$ cat src/rtl/instruction_fetch_buffer.sv
// Prefetch stage ahead of decode: single-outstanding word reads into a small PC-tagged FIFO,
// with redirect handling, in-flight discard and fetch-fault reporting.
//
// state   | meaning
// IDLE    | no read outstanding; waiting for FIFO space, or halted
// REQUEST | read outstanding; response will be pushed
// DISCARD | read outstanding across a redirect; response will be dropped
module instruction_fetch_buffer #(
    parameter logic [31:0] RESET_ADDRESS = 32'h0000_0000,
    parameter int          DEPTH         = 2
) (
    input  logic        clk,
    input  logic        rst_n,
    input  logic        jumpEnable,
    input  logic [31:0] jumpAddress,
    input  logic        advance,
    output logic [31:0] currentInstruction,
    output logic [31:0] currentPC,
    output logic        stall,
    output logic        fetchFault,
    output logic [31:0] memoryAddress,
    output logic        memoryRequest,
    input  logic        memoryAck,
    input  logic [31:0] memoryReadData,
    input  logic        memoryBusError
);

    localparam int PTR_W = $clog2(DEPTH);
    localparam int CNT_W = PTR_W + 1;

    localparam logic [1:0] IDLE    = 2'd0;
    localparam logic [1:0] REQUEST = 2'd1;
    localparam logic [1:0] DISCARD = 2'd2;

    logic [1:0]       state;
    logic [1:0]       stateNext;
    logic [31:0]      fetchPC;
    logic             halted;
    logic [PTR_W-1:0] rdPtr;
    logic [PTR_W-1:0] wrPtr;
    logic [CNT_W-1:0] count;
    logic [CNT_W-1:0] countNext;

    logic [31:0]      fifoData [DEPTH];
    logic [31:0]      fifoPC   [DEPTH];
    logic [DEPTH-1:0] fifoFault;

    logic isEmpty;
    logic doPush;
    logic doPop;
    logic spaceLeft;
    logic misalignHalt;

    assign isEmpty   = (count == '0);
    assign doPush    = (state == REQUEST) && memoryAck && !jumpEnable;
    assign doPop     = advance && !isEmpty && !jumpEnable;
    assign countNext = count + CNT_W'(doPush) - CNT_W'(doPop);
    assign spaceLeft = (countNext < CNT_W'(DEPTH));

    // fetchPC can only become misaligned through a redirect, so this separates
    // a misaligned-target halt from a bus-error halt
    assign misalignHalt = halted && (fetchPC[1:0] != 2'b00);

    always_comb begin
        stateNext = state;
        case (state)
            IDLE: begin
                if (jumpEnable) begin
                    stateNext = (jumpAddress[1:0] == 2'b00) ? REQUEST : IDLE;
                end else if (!halted && spaceLeft) begin
                    stateNext = REQUEST;
                end
            end
            REQUEST: begin
                if (jumpEnable) begin
                    stateNext = memoryAck ? IDLE : DISCARD;
                end else if (memoryAck) begin
                    stateNext = (spaceLeft && !memoryBusError) ? REQUEST : IDLE;
                end
            end
            DISCARD: begin
                if (memoryAck) begin
                    stateNext = IDLE;
                end
            end
            default: stateNext = IDLE;
        endcase
    end

    always_ff @(posedge clk or negedge rst_n) begin
        if (!rst_n) begin
            state   <= IDLE;
            fetchPC <= RESET_ADDRESS;
            halted  <= 1'b0;
            rdPtr   <= '0;
            wrPtr   <= '0;
            count   <= '0;
        end else begin
            state <= stateNext;
            if (jumpEnable) begin
                fetchPC <= jumpAddress;
                halted  <= (jumpAddress[1:0] != 2'b00);
                rdPtr   <= '0;
                wrPtr   <= '0;
                count   <= '0;
            end else begin
                count <= countNext;
                if (doPush) begin
                    fetchPC <= fetchPC + 32'd4;
                    wrPtr   <= wrPtr + 1'b1;
                    if (memoryBusError) begin
                        halted <= 1'b1;
                    end
                end
                if (doPop) begin
                    rdPtr <= rdPtr + 1'b1;
                end
            end
        end
    end

    always_ff @(posedge clk) begin
        if (doPush) begin
            fifoData[wrPtr]  <= memoryReadData;
            fifoPC[wrPtr]    <= fetchPC;
            fifoFault[wrPtr] <= memoryBusError;
        end
    end

    assign memoryRequest      = (state == REQUEST) || (state == DISCARD);
    assign memoryAddress      = fetchPC;
    assign stall              = isEmpty;
    assign currentInstruction = isEmpty ? 32'h0 : fifoData[rdPtr];
    assign currentPC          = isEmpty ? (misalignHalt ? fetchPC : 32'h0) : fifoPC[rdPtr];
    assign fetchFault         = isEmpty ? misalignHalt : fifoFault[rdPtr];

endmodule

$ cat config.mk
export PLATFORM = asap7
export DESIGN_NAME = instruction_fetch_buffer
export DESIGN_NICKNAME = d
export VERILOG_FILES = /design/src/rtl/instruction_fetch_buffer.sv
export SDC_FILE = /design/constraint.sdc
export NUM_CORES = 1
export LEC_CHECK = 0
export ABC_AREA = 0
export BUFFER_PORTS_ARGS = -buffer_cell BUFx2_ASAP7_75t_R
export CAP_MARGIN = 20
export CORE_ASPECT_RATIO = 0.7
export CORE_MARGIN = 2
export CORE_UTILIZATION = 61
export CORNER = BC
export DETAILED_ROUTE_END_ITERATION = 7
export MAX_ROUTING_LAYER = M5
export PLACE_DENSITY = 0.87
export SLEW_MARGIN = 20
export SYNTH_ARGS = -nofsm -noshare
export SYNTH_HDL_FRONTEND = slang
export SYNTH_SLANG_ARGS = --single-unit
$ cat constraint.sdc
# times in ps, capacitances in fF
create_clock -name clk -period 310 [get_ports clk]
set_input_delay 77.5 -clock clk [delete_from_list [all_inputs] [get_ports clk]]
set_output_delay 77.5 -clock clk [all_outputs]
set_load 2 [all_outputs]
$ cat asap7_excerpts/config.mk
# From asap7/config.mk (excerpt)
# The design's config.mk overrides what is set with ?=.
export DONT_USE_CELLS          = *x1p*_ASAP7* *xp*_ASAP7*
export DONT_USE_CELLS          += SDF* ICG*
export IO_PLACER_H             ?= M4
export IO_PLACER_V             ?= M5
export PLACE_DENSITY ?= 0.60
export MIN_ROUTING_LAYER       ?= M2
export MIN_CLK_ROUTING_LAYER   ?= M4
export MAX_ROUTING_LAYER       ?= M7
$ cat asap7_excerpts/tech.lef
# From asap7/lef/asap7_tech_1x_201209.lef (excerpt)
LAYER M2
  TYPE ROUTING ;
  DIRECTION HORIZONTAL ;
  WIDTH 0.018 ;
  PITCH 0.045 0.036 ;
END M2
LAYER M3
  TYPE ROUTING ;
  DIRECTION VERTICAL ;
  PITCH 0.036 ;
  WIDTH 0.018 ;
END M3
LAYER M4
  TYPE ROUTING ;
  DIRECTION HORIZONTAL ;
  PITCH 0.048 ;
  WIDTH 0.024 ;
END M4
LAYER M5
  TYPE ROUTING ;
  DIRECTION VERTICAL ;
  PITCH 0.048 ;
  WIDTH 0.024 ;
END M5
LAYER M6
  TYPE ROUTING ;
  DIRECTION HORIZONTAL ;
  PITCH 0.064 ;
  WIDTH 0.032 ;
END M6
LAYER M7
  TYPE ROUTING ;
  DIRECTION VERTICAL ;
  PITCH 0.064 ;
  WIDTH 0.032 ;
  TYPE ROUTING ;
  DIRECTION VERTICAL ;
END M7
# From asap7/lef/asap7sc7p5t_28_R_1x_220121a.lef (excerpt)
SITE asap7sc7p5t
  CLASS CORE ;
  SIZE 0.054 BY 0.270 ;
END asap7sc7p5t
$ cat asap7_excerpts/setRC.tcl
# From asap7/setRC.tcl (excerpt)
# kohm/um and fF/um, for estimates until the routed wires are extracted.
set_layer_rc -layer M2 -resistance 4.62311E-02 -capacitance 1.84542E-01
set_layer_rc -layer M3 -resistance 3.63251E-02 -capacitance 1.53955E-01
set_layer_rc -layer M4 -resistance 2.03083E-02 -capacitance 1.89434E-01
set_layer_rc -layer M5 -resistance 1.93005E-02 -capacitance 1.71593E-01
set_layer_rc -layer M6 -resistance 1.18619E-02 -capacitance 1.76146E-01
set_layer_rc -layer M7 -resistance 1.25311E-02 -capacitance 1.47030E-01
set_wire_rc -signal -resistance 3.23151E-02 -capacitance 1.73323E-01
set_wire_rc -clock -resistance 5.13971E-02 -capacitance 1.44549E-01
$ cat asap7_excerpts/cells.lib
/* Excerpt of the cell library that the flow read, with its values unchanged. Cells: for some kinds
   of gate, the type with the most total area after synthesis (run 1). Some cells of the worst setup
   path after layout (run 1) are included. Delay tables are given for some arcs of that path. Where
   several tables fit an arc's edges, the slowest sets its delay; tables that set no delay on this
   path are left out. The other tables are samples, cut to their first index points. Units and
   nominal conditions, the same in each file, are given once. Everything else is left out. */
/* asap7/lib/NLDM/asap7sc7p5t_AO_RVT_FF_nldm_211120.lib.gz */
library (asap7sc7p5t_AO_RVT_FF_nldm_211120) {
  delay_model : table_lookup;
  capacitive_load_unit (1,ff);
  leakage_power_unit : "1pW";
  time_unit : "1ps";
  voltage_unit : "1V";
  nom_temperature : 0;
  nom_voltage : 0.77;
  operating_conditions (PVT_0P77V_0C) {
    process : 1;
    temperature : 0;
    voltage : 0.77;
  }
  lu_table_template (delay_template_7x7_x1) {
    variable_1 : input_net_transition;
    variable_2 : total_output_net_capacitance;
  }
  power_lut_template (power_template_7x7_x1) {
    variable_1 : input_transition_time;
    variable_2 : total_output_net_capacitance;
  }
  cell (AO21x1_ASAP7_75t_R) {
    area : 0.08748;
    leakage_power () {
      value : 82.0151;
    }
    pin (Y) {
      direction : output;
      function : "(A1 * A2) + (B)";
      max_capacitance : 46.08;
      timing () {
        related_pin : "B";
        timing_sense : positive_unate;
        timing_type : combinational;
        when : "(!A1 * A2)";
        cell_fall (delay_template_7x7_x1) {
          index_1 ("5, 10, 20, 40, 80, 160, 320");
          index_2 ("0.72, 1.44, 2.88, 5.76, 11.52, 23.04, 46.08");
          values ( \
            "14.9859, 17.1689, 20.9613, 27.8794, 41.2786, 67.9014, 121.083", \
            "16.1007, 18.2854, 22.0666, 28.9953, 42.4014, 69.0261, 122.209", \
            "18.1893, 20.3957, 24.1997, 31.1317, 44.5267, 71.1549, 124.335", \
            "21.4145, 23.7052, 27.5874, 34.5734, 48.0512, 74.688, 127.859", \
            "26.231, 28.6314, 32.6428, 39.769, 53.2913, 80.0352, 133.199", \
            "33.7709, 36.3984, 40.5847, 47.8101, 61.3779, 88.0961, 141.433", \
            "45.2899, 48.1824, 52.787, 60.49, 74.245, 101.124, 154.347" \
          );
        }
      }
      internal_power () {
        related_pin : "B";
        when : "(!A1 * !A2)";
        rise_power (power_template_7x7_x1) {
          index_1 ("5, 10");
          index_2 ("0.72, 1.44");
          values ( \
            "0.124563, 0.130423", \
            "0.118582, 0.123404" \
          );
        }
      }
    }
    pin (A1) {
      direction : input;
      capacitance : 0.620008;
    }
    pin (A2) {
      direction : input;
      capacitance : 0.634173;
    }
    pin (B) {
      direction : input;
      capacitance : 0.634463;
    }
  }
}
/* asap7/lib/NLDM/asap7sc7p5t_INVBUF_RVT_FF_nldm_220122.lib.gz */
library (asap7sc7p5t_INVBUF_RVT_FF_nldm_211120) {
  lu_table_template (delay_template_7x7_x1) {
    variable_1 : input_net_transition;
    variable_2 : total_output_net_capacitance;
  }
  cell (BUFx2_ASAP7_75t_R) {
    area : 0.0729;
    pin (Y) {
      direction : output;
      function : "A";
      max_capacitance : 92.16;
      timing () {
        related_pin : "A";
        timing_sense : positive_unate;
        timing_type : combinational;
        cell_fall (delay_template_7x7_x1) {
          index_1 ("5, 10, 20, 40, 80, 160, 320");
          index_2 ("1.44, 2.88, 5.76, 11.52, 23.04, 46.08, 92.16");
          values ( \
            "13.3951, 15.6055, 19.421, 26.363, 39.8217, 66.6058, 120.096", \
            "15.033, 17.2451, 21.0313, 27.9712, 41.4448, 68.2199, 121.71", \
            "18.1586, 20.3794, 24.1683, 31.066, 44.5322, 71.325, 124.821", \
            "22.9131, 25.2633, 29.1814, 36.1697, 49.6531, 76.4239, 129.922", \
            "29.5341, 32.0679, 36.0939, 43.2757, 56.7233, 83.4518, 136.725", \
            "38.7051, 41.5085, 45.8997, 53.2235, 66.7106, 93.3994, 146.873", \
            "51.8613, 55.0698, 59.9474, 67.7138, 81.4166, 108.192, 161.789" \
          );
        }
      }
    }
    pin (A) {
      direction : input;
      capacitance : 0.577042;
    }
  }
}
/* asap7/lib/NLDM/asap7sc7p5t_OA_RVT_FF_nldm_211120.lib.gz */
library (asap7sc7p5t_OA_RVT_FF_nldm_211120) {
  lu_table_template (delay_template_7x7_x1) {
    variable_1 : input_net_transition;
    variable_2 : total_output_net_capacitance;
  }
  cell (OA211x2_ASAP7_75t_R) {
    area : 0.11664;
    pin (Y) {
      direction : output;
      function : "(A1 * B * C) + (A2 * B * C)";
      max_capacitance : 92.16;
      timing () {
        related_pin : "A1";
        timing_sense : positive_unate;
        timing_type : combinational;
        cell_fall (delay_template_7x7_x1) {
          index_1 ("5, 10, 20, 40, 80, 160, 320");
          index_2 ("1.44, 2.88, 5.76, 11.52, 23.04, 46.08, 92.16");
          values ( \
            "22.3442, 25.1284, 29.6738, 37.3822, 51.3795, 78.402, 132.084", \
            "23.382, 26.1797, 30.7215, 38.4405, 52.4282, 79.4527, 133.122", \
            "25.5373, 28.3181, 32.8476, 40.5566, 54.5544, 81.5686, 135.231", \
            "29.6306, 32.4652, 37.0322, 44.7566, 58.7274, 85.7134, 139.375", \
            "35.9326, 38.8888, 43.6299, 51.5342, 65.6721, 92.6947, 146.304", \
            "45.5305, 48.688, 53.6975, 61.8847, 76.2066, 103.418, 157.27", \
            "60.4809, 63.9684, 69.401, 77.8479, 92.7163, 119.754, 173.453" \
          );
        }
      }
    }
    pin (A1) {
      direction : input;
      capacitance : 0.541166;
    }
    pin (A2) {
      direction : input;
      capacitance : 0.570419;
    }
    pin (B) {
      direction : input;
      capacitance : 0.437017;
    }
    pin (C) {
      direction : input;
      capacitance : 0.447261;
    }
  }
  cell (OA21x2_ASAP7_75t_R) {
    area : 0.10206;
    leakage_power () {
      value : 118.393;
    }
    pin (Y) {
      direction : output;
      function : "(A1 * B) + (A2 * B)";
      max_capacitance : 92.16;
    }
    pin (A1) {
      direction : input;
      capacitance : 0.618357;
    }
    pin (A2) {
      direction : input;
      capacitance : 0.64849;
    }
    pin (B) {
      direction : input;
      capacitance : 0.636321;
    }
  }
}
/* asap7/lib/NLDM/asap7sc7p5t_SIMPLE_RVT_FF_nldm_211120.lib.gz */
library (asap7sc7p5t_SIMPLE_RVT_FF_nldm_250407) {
  cell (AND2x2_ASAP7_75t_R) {
    area : 0.08748;
    cell_leakage_power : 91.3895;
    leakage_power () {
      value : 91.3895;
    }
    pin (Y) {
      direction : output;
      function : "(A * B)";
      max_capacitance : 92.16;
    }
    pin (A) {
      direction : input;
      capacitance : 0.565527;
    }
    pin (B) {
      direction : input;
      capacitance : 0.577011;
    }
  }
  cell (NAND2x1_ASAP7_75t_R) {
    area : 0.08748;
    cell_leakage_power : 73.0228;
    leakage_power () {
      value : 73.0228;
    }
    pin (Y) {
      direction : output;
      function : "(!A) + (!B)";
      max_capacitance : 46.08;
    }
    pin (A) {
      direction : input;
      capacitance : 1.07898;
    }
    pin (B) {
      direction : input;
      capacitance : 1.08055;
    }
  }
}
/* asap7/lib/NLDM/asap7sc7p5t_SEQ_RVT_FF_nldm_220123.lib */
library (asap7sc7p5t_SEQ_RVT_FF_nldm_220123) {
  power_lut_template (passive_power_template_7x1) {
    variable_1 : input_transition_time;
  }
  cell (DFFHQNx1_ASAP7_75t_R) {
    area : 0.2916;
    leakage_power () {
      value : 150.698;
    }
    pin (QN) {
      direction : output;
      function : "IQN";
      max_capacitance : 46.08;
    }
    pin (CLK) {
      direction : input;
      capacitance : 0.52201;
      internal_power () {
        when : "(!D * !QN)";
        fall_power (passive_power_template_7x1) {
          index_1 ("5, 10, 20");
          values ( \
            "0.729938, 0.724046, 0.718802" \
          );
        }
      }
    }
    pin (D) {
      direction : input;
      capacitance : 0.62135;
    }
    ff (IQN,IQNN) {
      clocked_on : "CLK";
      next_state : "!D";
    }
  }
}
# Cells and area after synthesis (run 1), for the excerpt's cell types
# synth_cells_by_type
cell_type,count,total_area_um2
DFFHQNx1,130,37.908
AO21x1,131,11.460
NAND2x1,107,9.360
OA21x2,67,6.838
AND2x2,66,5.774
BUFx2,74,5.395
OA211x2,37,4.316
types not in the excerpt (22),318,40.897
all cells,930,121.947

# Slew, load and delay along the final worst setup path (run 1)
# Loads are pin plus wire capacitance. Wire resistance can move a delay away from a plain table lookup.
# layout_launch
path_type,register -> output
launch_clock_arrival_ps,62.4
# layout_arcs
cell_type,arc,edge_in_out,wire_delay_in_ps,input_transition_ps,load_fF,cell_delay_ps
DFFASRHQNx1,CLK to QN,rise to fall,0.0,11.7,4.19,53.0
BUFx4,A to Y,fall to fall,0.4,34.7,38.13,49.3
OA211x2,A1 to Y,fall to fall,1.0,58.2,0.73,31.1
AO21x1,B to Y,fall to fall,0.1,9.3,1.03,16.8
BUFx2,A to Y,fall to fall,0.1,9.5,2.24,16.0
# layout_path_end
arrival_ps,230.4
required_time_ps,232.5
path_slack_ps,2.1

==> flow_summary.ini, run 1 <==
[outcome]
status = finished clean

[timing]
rsz0062_at_grt = true
period_share_pct = 99.3
slew_headroom_pct = 56.0
finalHoldViolations = 0
setup_viol = 0
finalClockSkew_ps = 5.53
post-route-min-period_ps = 308
slew_viol_final = 0
max_freq_mhz = 3250
worst_pin_slew_ps = 141

[cts]
cts.sinks = 169
path_clk_slew_ps = 14
cts_made_buffers = 17
clk_latency_ps = 64
cts-htree-levels = 4
cts_tree = done
cts_hold_buf = 0
cts_root_buf = BUFx4
clk_path_buf_depth = 2

[global_routing]
grt_pass1_vias = 7971
overflow = 0
grt_pass1_wl_um = 4140
grtUsageTotal_pct = 12.7
grt_max_degree = 86

[final_layout]
utilization_pct = 73.1
design_area_sq_um = 143
diodes = 0
drive_gt1_share_pct = 38.9
syn2layout_area_growth_pct = 16.9
nets = 1176

[drt]
avgViaCountPerCell = 7.42
drtIter0Drc = 273
m4_length_um = 432
routed-wl-m3_um = 1190
wirelength_um = 2770
wl_per_cell_um = 2.29
antenna_left = 0
first_pass_iters = 4
vias = 8947
drc = 0
wl_m2_um = 1000

[critical_path]
rr_startpoint = memoryAddress[3]
worstSetupEndpointType = primary output
critPathBufInv = 2
slowest_delay_ps = 53
regToRegEndpoint = memoryAddress[31]
crit_required_ps = 233
crit_type = reg -> out
critical_path.top_delay_family = buffers and inverters
cp_slowest_cell = DFFASRHQNx1
cp-start-kind = flip-flop
crit_fanout = 42
worstRegToRegCells = 5
r2r_setup_slack_ps = 33
path_cells = BUFx4 > OA211x2 > AO21x1 > BUFx2
critPathArrivalTime_ps = 230

[power]
power_uw = 4110
worst_ir_drop_vdd_mv = 11.2
p_leak_uw = 0.0876
power_density_nw_per_um2 = 28800

[floorplan]
initial_core_util_pct = 62.5
fp.coreArea_sq_um = 195
rows = 43
die_h_um = 15.8
die_w_um = 20.9
ioPinCount = 169
dieArea_sq_um = 331

[synthesis]
ys_ff_latch = 169
synth.distinct_cells = 29
synth_top_area_cell = DFFHQNx1
yosys.area.top_type_share_pct = 31.1
async_flop_share_pct = 23.1
synthTopCellsByCount = AO21x1, DFFHQNx1, NAND2x1
avgSynthCellArea_sq_um = 0.131
seq_area_frac_synth_pct = 43.2
syn_area_sq_um = 122
ys.warnings.count = 1
synthTopCellsByArea = DFFHQNx1, DFFASRHQNx1, AO21x1, NAND2x1, OA21x2
synthCells = 930
yosysMostFrequentCell = AO21x1
synth_flop_cell = DFFHQNx1

[worst_hold_path]
hold_path_class = in -> reg
worstHoldEndpoint = memoryAddress[11]
worstHoldPathCells = 2
hold_path.startpoint = jumpAddress[11]

[placement]
numPortBuffers = 168
dpl.hpwl_um = 1920
gp_congestion = 0.602
placed_area_sq_um = 135

[job]
cap_violations = 0
==> where the power goes <==
| part | switching, uW | internal, uW | total (uW) |
|---|---|---|---|
| clock network | 323 | 541 | 865 |
| registers | 238 | 1400 | 1640 |
| logic | 735 | 871 | 1610 |
| total | 1300 | 2810 | 4110 |
==> routing by layer <==
metal | up-vias | GRT usage (%) | part of all wire, %
M7 | - | - | 0
M6 | 0 | - | 0
M5 | 0 | 3.60 | 5.3
M4 | 120 | 4.59 | 16
M3 | 724 | 17.0 | 43
M2 | 4671 | 23.0 | 36
M1 | 3432 | - | -
==> worst register-to-register path, stage by stage (launching register included) <==
cell and delay, ps:
DFFASRHQNx1 59, OR4x1 42, OR4x1 67, OR5x1 55, XNOR2x2 23, AO21x1 13
==> cells by family after synthesis <==
family | share of synthesized area (%)
simple gates | 22.4
flops | 43.2
buf+inv | 7.25
compound gates | 23.1
other cells | 0.0359
xor+xnor | 3.96
==> layout make-up <==
class,instances,area (sq um)
inverters,74,3.25
well taps,86,2.51
flip-flops and latches,169,52.7
clock inverters,4,0.394
clock buffers,28,5.90
multi-input cells,610,60.7
tie cells,39,1.71
fillers,975,52.4
repair buffers,195,15.5
==> worst max path at each step <==
| stage | start | to | slack, ps | cells past startpoint |
|---|---|---|---|---|
| floorplan | jumpEnable | fifoPC[1][19] | 71 | 8 |
| global placement | jumpEnable | fifoPC[0][21] | 43 | 7 |
| detailed placement | jumpEnable | fifoPC[0][20] | 40 | 7 |
| CTS | count[0] | currentPC[19] | 0.5 | 5 |
| global route | rdPtr | currentPC[1] | -4 | 4 |
| finish | rdPtr | currentPC[1] | 2 | 4 |
==> cells in the final DEF, fill, tap and decap left out, drive strengths merged <==
cell / n
BUF: 223
AO21: 131
DFFHQN: 130
NAND2: 107
INV: 78
OA21: 67
AND2: 66
NOR2: 41
DFFASRHQN: 39
TIEHI: 39
OA211: 37
AND3: 36
OAI22: 30
XNOR2: 29
OR4: 23
OR3: 17
OR5: 7
OAI21: 6
OR2: 5
AND4: 2
AO22: 2
XOR2: 1
AO221: 1
NOR3: 1
AOI21: 1
==> registers in the layout, summed over array words and instances, names as in the netlist <==
signal	count
count	2
fifoData	64
fifoFault	2
fifoPC	64
halted	1
memoryAddress	32
rdPtr	1
state	2
wrPtr	1
==> timing repair <==
action | in CTS | in global routing
setup endpoints to repair | 27 | 41
pin swaps | 0 | 1
gates resized for setup | 5 | 10
setup buffers | 1 | 6
gates cloned | 0 | 1
==> stage by stage <==
stage | hold slack, ps | std cells | worst slack [ps] | setup TNS (ps)
2_1_floorplan | 43.0 | 968 | 70.9 | 0
4_1_cts | 25.1 | 1198 | 0.471 | 0
3_5_place_dp | 43.8 | 1165 | 39.5 | 0
6_report | 25.4 | 1205 | 2.06 | 0
5_1_grt | 22.9 | 1205 | -4.39 | -12.0
3_3_place_gp | 43.5 | 1165 | 42.6 | 0
(Power assumes the default switching activity.)
==> run 2: changes to the inputs <==
Settings changed: CORE_UTILIZATION 61 to 57, PLACE_DENSITY 0.87 to 0.88.
Clock period 310 ps to 300 ps, I/O delays scaled along.
==> run 2 against run 1 <==
- register-to-register slack better by 5 ps
- non-clock buffer count is 15 higher
- clock skew is 0.50 ps lower
- sequential power is 3% higher
- first-iteration DRC count is 21% lower
- die area is 5.4% higher
- design area is 0.85% higher
- hold slack worse by 2.6 ps
- flip-flop and latch count stayed put
- count of clock-buffer cells in the layout is 10 lower
- routed wire length is 4.8% higher
- highest routed layer unchanged
==> flow_summary.ini, run 2 (synthesis gave the netlist of run 1 again) <==
[drt]
wl_per_cell_um = 2.37
avgViaCountPerCell = 7.52
first_pass_iters = 4
top_layer_used = M5
wl_m2_um = 1050
routed-wl-m3_um = 1270
drc = 0
wirelength_um = 2900
drtIter0Drc = 216
vias = 9188
m4_length_um = 437
antenna_left = 0

[critical_path]
cp_slowest_cell = DFFASRHQNx1
critical_path.top_delay_family = buffers and inverters
crit_required_ps = 225
critPathArrivalTime_ps = 217
slowest_delay_ps = 42
cp-start-kind = flip-flop
critPathBufInv = 3
worstSetupEndpointType = primary output
crit_type = reg -> out
crit_fanout = 28
path_cells = BUFx6f > BUFx10 > AND2x2 > AO21x1 > OAI22x1 > BUFx2
regToRegEndpoint = memoryAddress[31]
worstRegToRegCells = 6
rr_startpoint = memoryAddress[3]
r2r_setup_slack_ps = 38

[floorplan]
dieArea_sq_um = 349
die_w_um = 21.5
ioPinCount = 169
die_h_um = 16.2
fp.coreArea_sq_um = 207
initial_core_util_pct = 59.0
rows = 44

[timing]
finalHoldViolations = 0
slew_viol_final = 0
period_share_pct = 97.4
finalClockSkew_ps = 5.03
worst_pin_slew_ps = 173
slew_headroom_pct = 46.0
setup_viol = 0
max_freq_mhz = 3420
rsz0062_at_grt = false
post-route-min-period_ps = 292
timing.hold.ws_ps = 22.8

[cts]
cts_hold_buf = 0
cts_tree = done
clk_latency_ps = 64
cts_root_buf = BUFx4
cts-htree-levels = 4
path_clk_slew_ps = 15
cts.sinks = 169
cts_made_buffers = 17
clk_path_buf_depth = 2

[global_routing]
grt_pass1_wl_um = 4400
grt_max_degree = 42
grt_pass1_vias = 8235
overflow = 0
grtUsageTotal_pct = 12.7

[placement]
dp_cells = 1176
numPortBuffers = 168
gp_congestion = 0.610
dpl.hpwl_um = 2040

[final_layout]
layout_commonest_cell = BUFx2
num-fill-cells = 1094
diodes = 0
syn2layout_area_growth_pct = 17.9
most-common-layout-cells = BUFx2, AO21x1, DFFHQNx1
drive_gt1_share_pct = 39.7
fin_cells = 1222
nets = 1191

[worst_hold_path]
hold_path.startpoint = jumpAddress[11]
worstHoldEndpoint = memoryAddress[11]
hold_path_class = in -> reg
worstHoldPathCells = 2

[power]
worst_ir_drop_vdd_mv = 8.95
p_leak_uw = 0.0887
power_density_nw_per_um2 = 28900
power_uw = 4160

[job]
cap_violations = 0

[outcome]
status = finished clean
run 2: worst max-delay path by stage:
stage,depth (start not counted),startpoint,slack [ps],end
4_1_cts,5,rdPtr,-2,currentPC[4]
3_3_place_gp,6,count[0],36,currentPC[4]
6_report,6,rdPtr,8,currentPC[6]
2_1_floorplan,8,jumpEnable,63,fifoPC[1][19]
3_5_place_dp,6,count[0],32,currentPC[19]
5_1_grt,5,count[0],0.4,currentPC[13]
run 2: final cells by class:
cell class / count / area (sq um) / share of cell area, %
multi-input cells: 610 / 60.6 / 42.1
clock inverters: 14 / 2.00 / 1.39
clock buffers: 18 / 3.81 / 2.65
well taps: 88 / 2.57 / 1.78
repair buffers: 210 / 17.2 / 12.0
tie cells: 39 / 1.71 / 1.19
flip-flops and latches: 169 / 52.7 / 36.6
inverters: 74 / 3.27 / 2.27
run 2: where the power goes:
group          total [uW]  switching, uW  internal (uW)  leakage (uW)
logic                1710            785            926        0.0601
registers            1690            239           1450        0.0239
clock network         765            372            393       0.00473
total                4160           1400           2770        0.0887
run 2: routing by layer:
metal | GRT usage, % | vias up
M1 | - | 3462
M2 | 23.0 | 4910
M3 | 17.7 | 695
M4 | 4.42 | 121
M5 | 2.89 | 0
M6 | - | 0
M7 | - | -
run 2: stage by stage:
step	instance area (sq um)	setup WS, ps	TNS, ps	utilization, %
4_1_cts	143	-1.97	-2.71	69.4
5_1_grt	144	0.377	0	69.6
3_5_place_dp	136	31.8	0	65.8
3_3_place_gp	136	35.6	0	65.8
2_1_floorplan	124	63.4	0	-
6_report	144	7.71	0	69.6
run 2: what timing repair did:
item / in CTS / in global routing
endpoints found under the setup margin: 34 / 54
gates resized for setup: 22 / 9
setup buffers: 9 / 1
gates cloned: 4 / 1
pin swaps: 1 / 1
==> run 3: changes to the inputs <==
==> constraint.sdc (replaced) <==
# times in ps, capacitances in fF
create_clock -name clk -period 300 [get_ports clk]
set_input_delay 45 -clock clk [delete_from_list [all_inputs] [get_ports clk]]
set_output_delay 45 -clock clk [all_outputs]
set_load 2 [all_outputs]
==> run 3 against run 2 <==
- critical path depth fell by 1
- critical endpoint is now currentPC[22]
- flip-flop and latch count unchanged
- global-route usage decreased by 0.21 points
- die area unchanged
- clock power increased by 24%
- the run now ends with negative setup slack unresolved
- non-clock buffer count is 18 higher
- sequential share of layout area is 0.44 points lower
==> flow_summary.ini, run 3 (synthesis gave the netlist of run 1 again) <==
[critical_path]
critPathArrivalTime_ps = 268
worstRegToRegCells = 5
cp-start-kind = flip-flop
rr_startpoint = memoryAddress[3]
crit_required_ps = 255
startpoint = rdPtr
r2r_setup_slack_ps = 31
worstSetupEndpointType = primary output
crit_fanout = 100
regToRegEndpoint = memoryAddress[25]
crit_type = reg -> out
crit_end = currentPC[22]

[placement]
dpl.hpwl_um = 1990
placed_area_sq_um = 135
gp_congestion = 0.636
numPortBuffers = 168

[timing]
finalHoldViolations = 0
worst_slack_ps = -12.7
worst_pin_slew_ps = 171
finalClockSkew_ps = 5.14
max_freq_mhz = 3200
post-route-min-period_ps = 313
slew_headroom_pct = 46.7
period_share_pct = 104
slew_viol_final = 0
setup_viol = 32
timing.hold.ws_ps = 3.19

[power]
power_uw = 4320
worst_ir_drop_vdd_mv = 6.68
power_density_nw_per_um2 = 29700
p_leak_uw = 0.0894

[cts]
path_clk_slew_ps = 15
post-cts-setup-buffers = 0
cts_root_buf = BUFx4
cts.sinks = 169
cts_made_buffers = 17
clk_latency_ps = 64
clk_path_buf_depth = 2
cts-htree-levels = 4
cts_tree = done

[final_layout]
nets = 1209
diodes = 0
design_area_sq_um = 146
syn2layout_area_growth_pct = 19.4
drive_gt1_share_pct = 40.5
utilization_pct = 70.5
most-common-layout-cells = BUFx2, AO21x1, DFFHQNx1
layout_commonest_cell = BUFx2

[floorplan]
die_w_um = 21.5
fp.coreArea_sq_um = 207
rows = 44
die_h_um = 16.2
dieArea_sq_um = 349
ioPinCount = 169
initial_core_util_pct = 59.0

[drt]
avgViaCountPerCell = 7.36
wl_per_cell_um = 2.27
drc = 0
first_pass_iters = 4
vias = 9123
antenna_left = 0
wirelength_um = 2810
drtIter0Drc = 309

[global_routing]
overflow = 0
grt_pass1_wl_um = 4320
grt_max_degree = 101
grt_pass1_vias = 8223
grtUsageTotal_pct = 12.5

[worst_hold_path]
hold_path_class = in -> reg

[outcome]
violations = negative setup slack
status = finished, violations left

[job]
cap_violations = 0
-- run 3: changes by cell type in the layout (fill, tap and decap cells not counted), moves of 2 or more --
cell / change
INVx3: -4
CKINVDCx5p33: -2
BUFx2: +39
AND2x2: -10
BUFx6f: -7
BUFx24: +4
AND2x4: +10
BUFx3: -11
-- run 3: worst min-delay path by stage --
stage	start	endpoint	slack, ps	cells after the start
floorplan	rst_n	count[0]	28	0
global placement	fifoPC[0][10]	fifoPC[0][10]	44	2
detailed placement	fifoPC[0][30]	fifoPC[0][30]	44	2
CTS	memoryBusError	fifoFault[0]	2	2
global route	jumpAddress[0]	halted	0.009	3
finish	jumpAddress[9]	memoryAddress[9]	3	3
-- run 3: power breakdown --
| part | leakage [uW] | total [uW] | internal [uW] | switching (uW) |
|---|---|---|---|---|
| registers | 0.0239 | 1700 | 1450 | 250 |
| clock network | 0.00643 | 945 | 590 | 355 |
| logic | 0.0591 | 1680 | 918 | 759 |
| total | 0.0894 | 4320 | 2960 | 1360 |
-- run 3: critical path: stages (launching register included) --
cell         delay [ps]
DFFASRHQNx1          46
BUFx10               27
AND2x2               40
AO21x1               18
OAI22x1              10
BUFx2                19
-- run 3: repair_timing --
item | 4_1_cts | 5_1_grt
gates resized for setup | 0 | 12
endpoints found under the setup margin | 0 | 31
endpoints found under the hold margin | 36 | 4
hold buffers | 36 | 2
-- run 3: layout make-up --
cell class | instances | area [sq um]
Clock inverter | 7 | 0.685
Sequential cell | 169 | 52.7
Tap cell | 88 | 2.57
Clock buffer | 25 | 6.02
Timing Repair Buffer | 228 | 17.6
Fill cell | 1062 | 61.0
Inverter | 74 | 3.24
Multi-Input combinational cell | 610 | 61.1
Tie cell | 39 | 1.71
-- run 3: metal layers --
metal | routed length (um) | vias to the layer above | GRT usage [%] | share of wire, %
M1 | - | 3499 | - | -
M2 | 1030 | 4828 | 22.9 | 36
M3 | 1230 | 668 | 17.1 | 44
M4 | 407 | 128 | 3.92 | 14
M5 | 151 | 0 | 3.43 | 5.4
M6 | 0 | 0 | - | 0
M7 | 0 | - | - | 0
-- run 3: stage by stage --
step	cells	setup slack (ps)	TNS, ps
after floorplan	968	77.7	0
after global placement	1170	43.0	0
after detailed placement	1170	40.8	0
after CTS	1238	3.96	0
after global routing	1240	-13.8	-231
final	1240	-12.7	-271
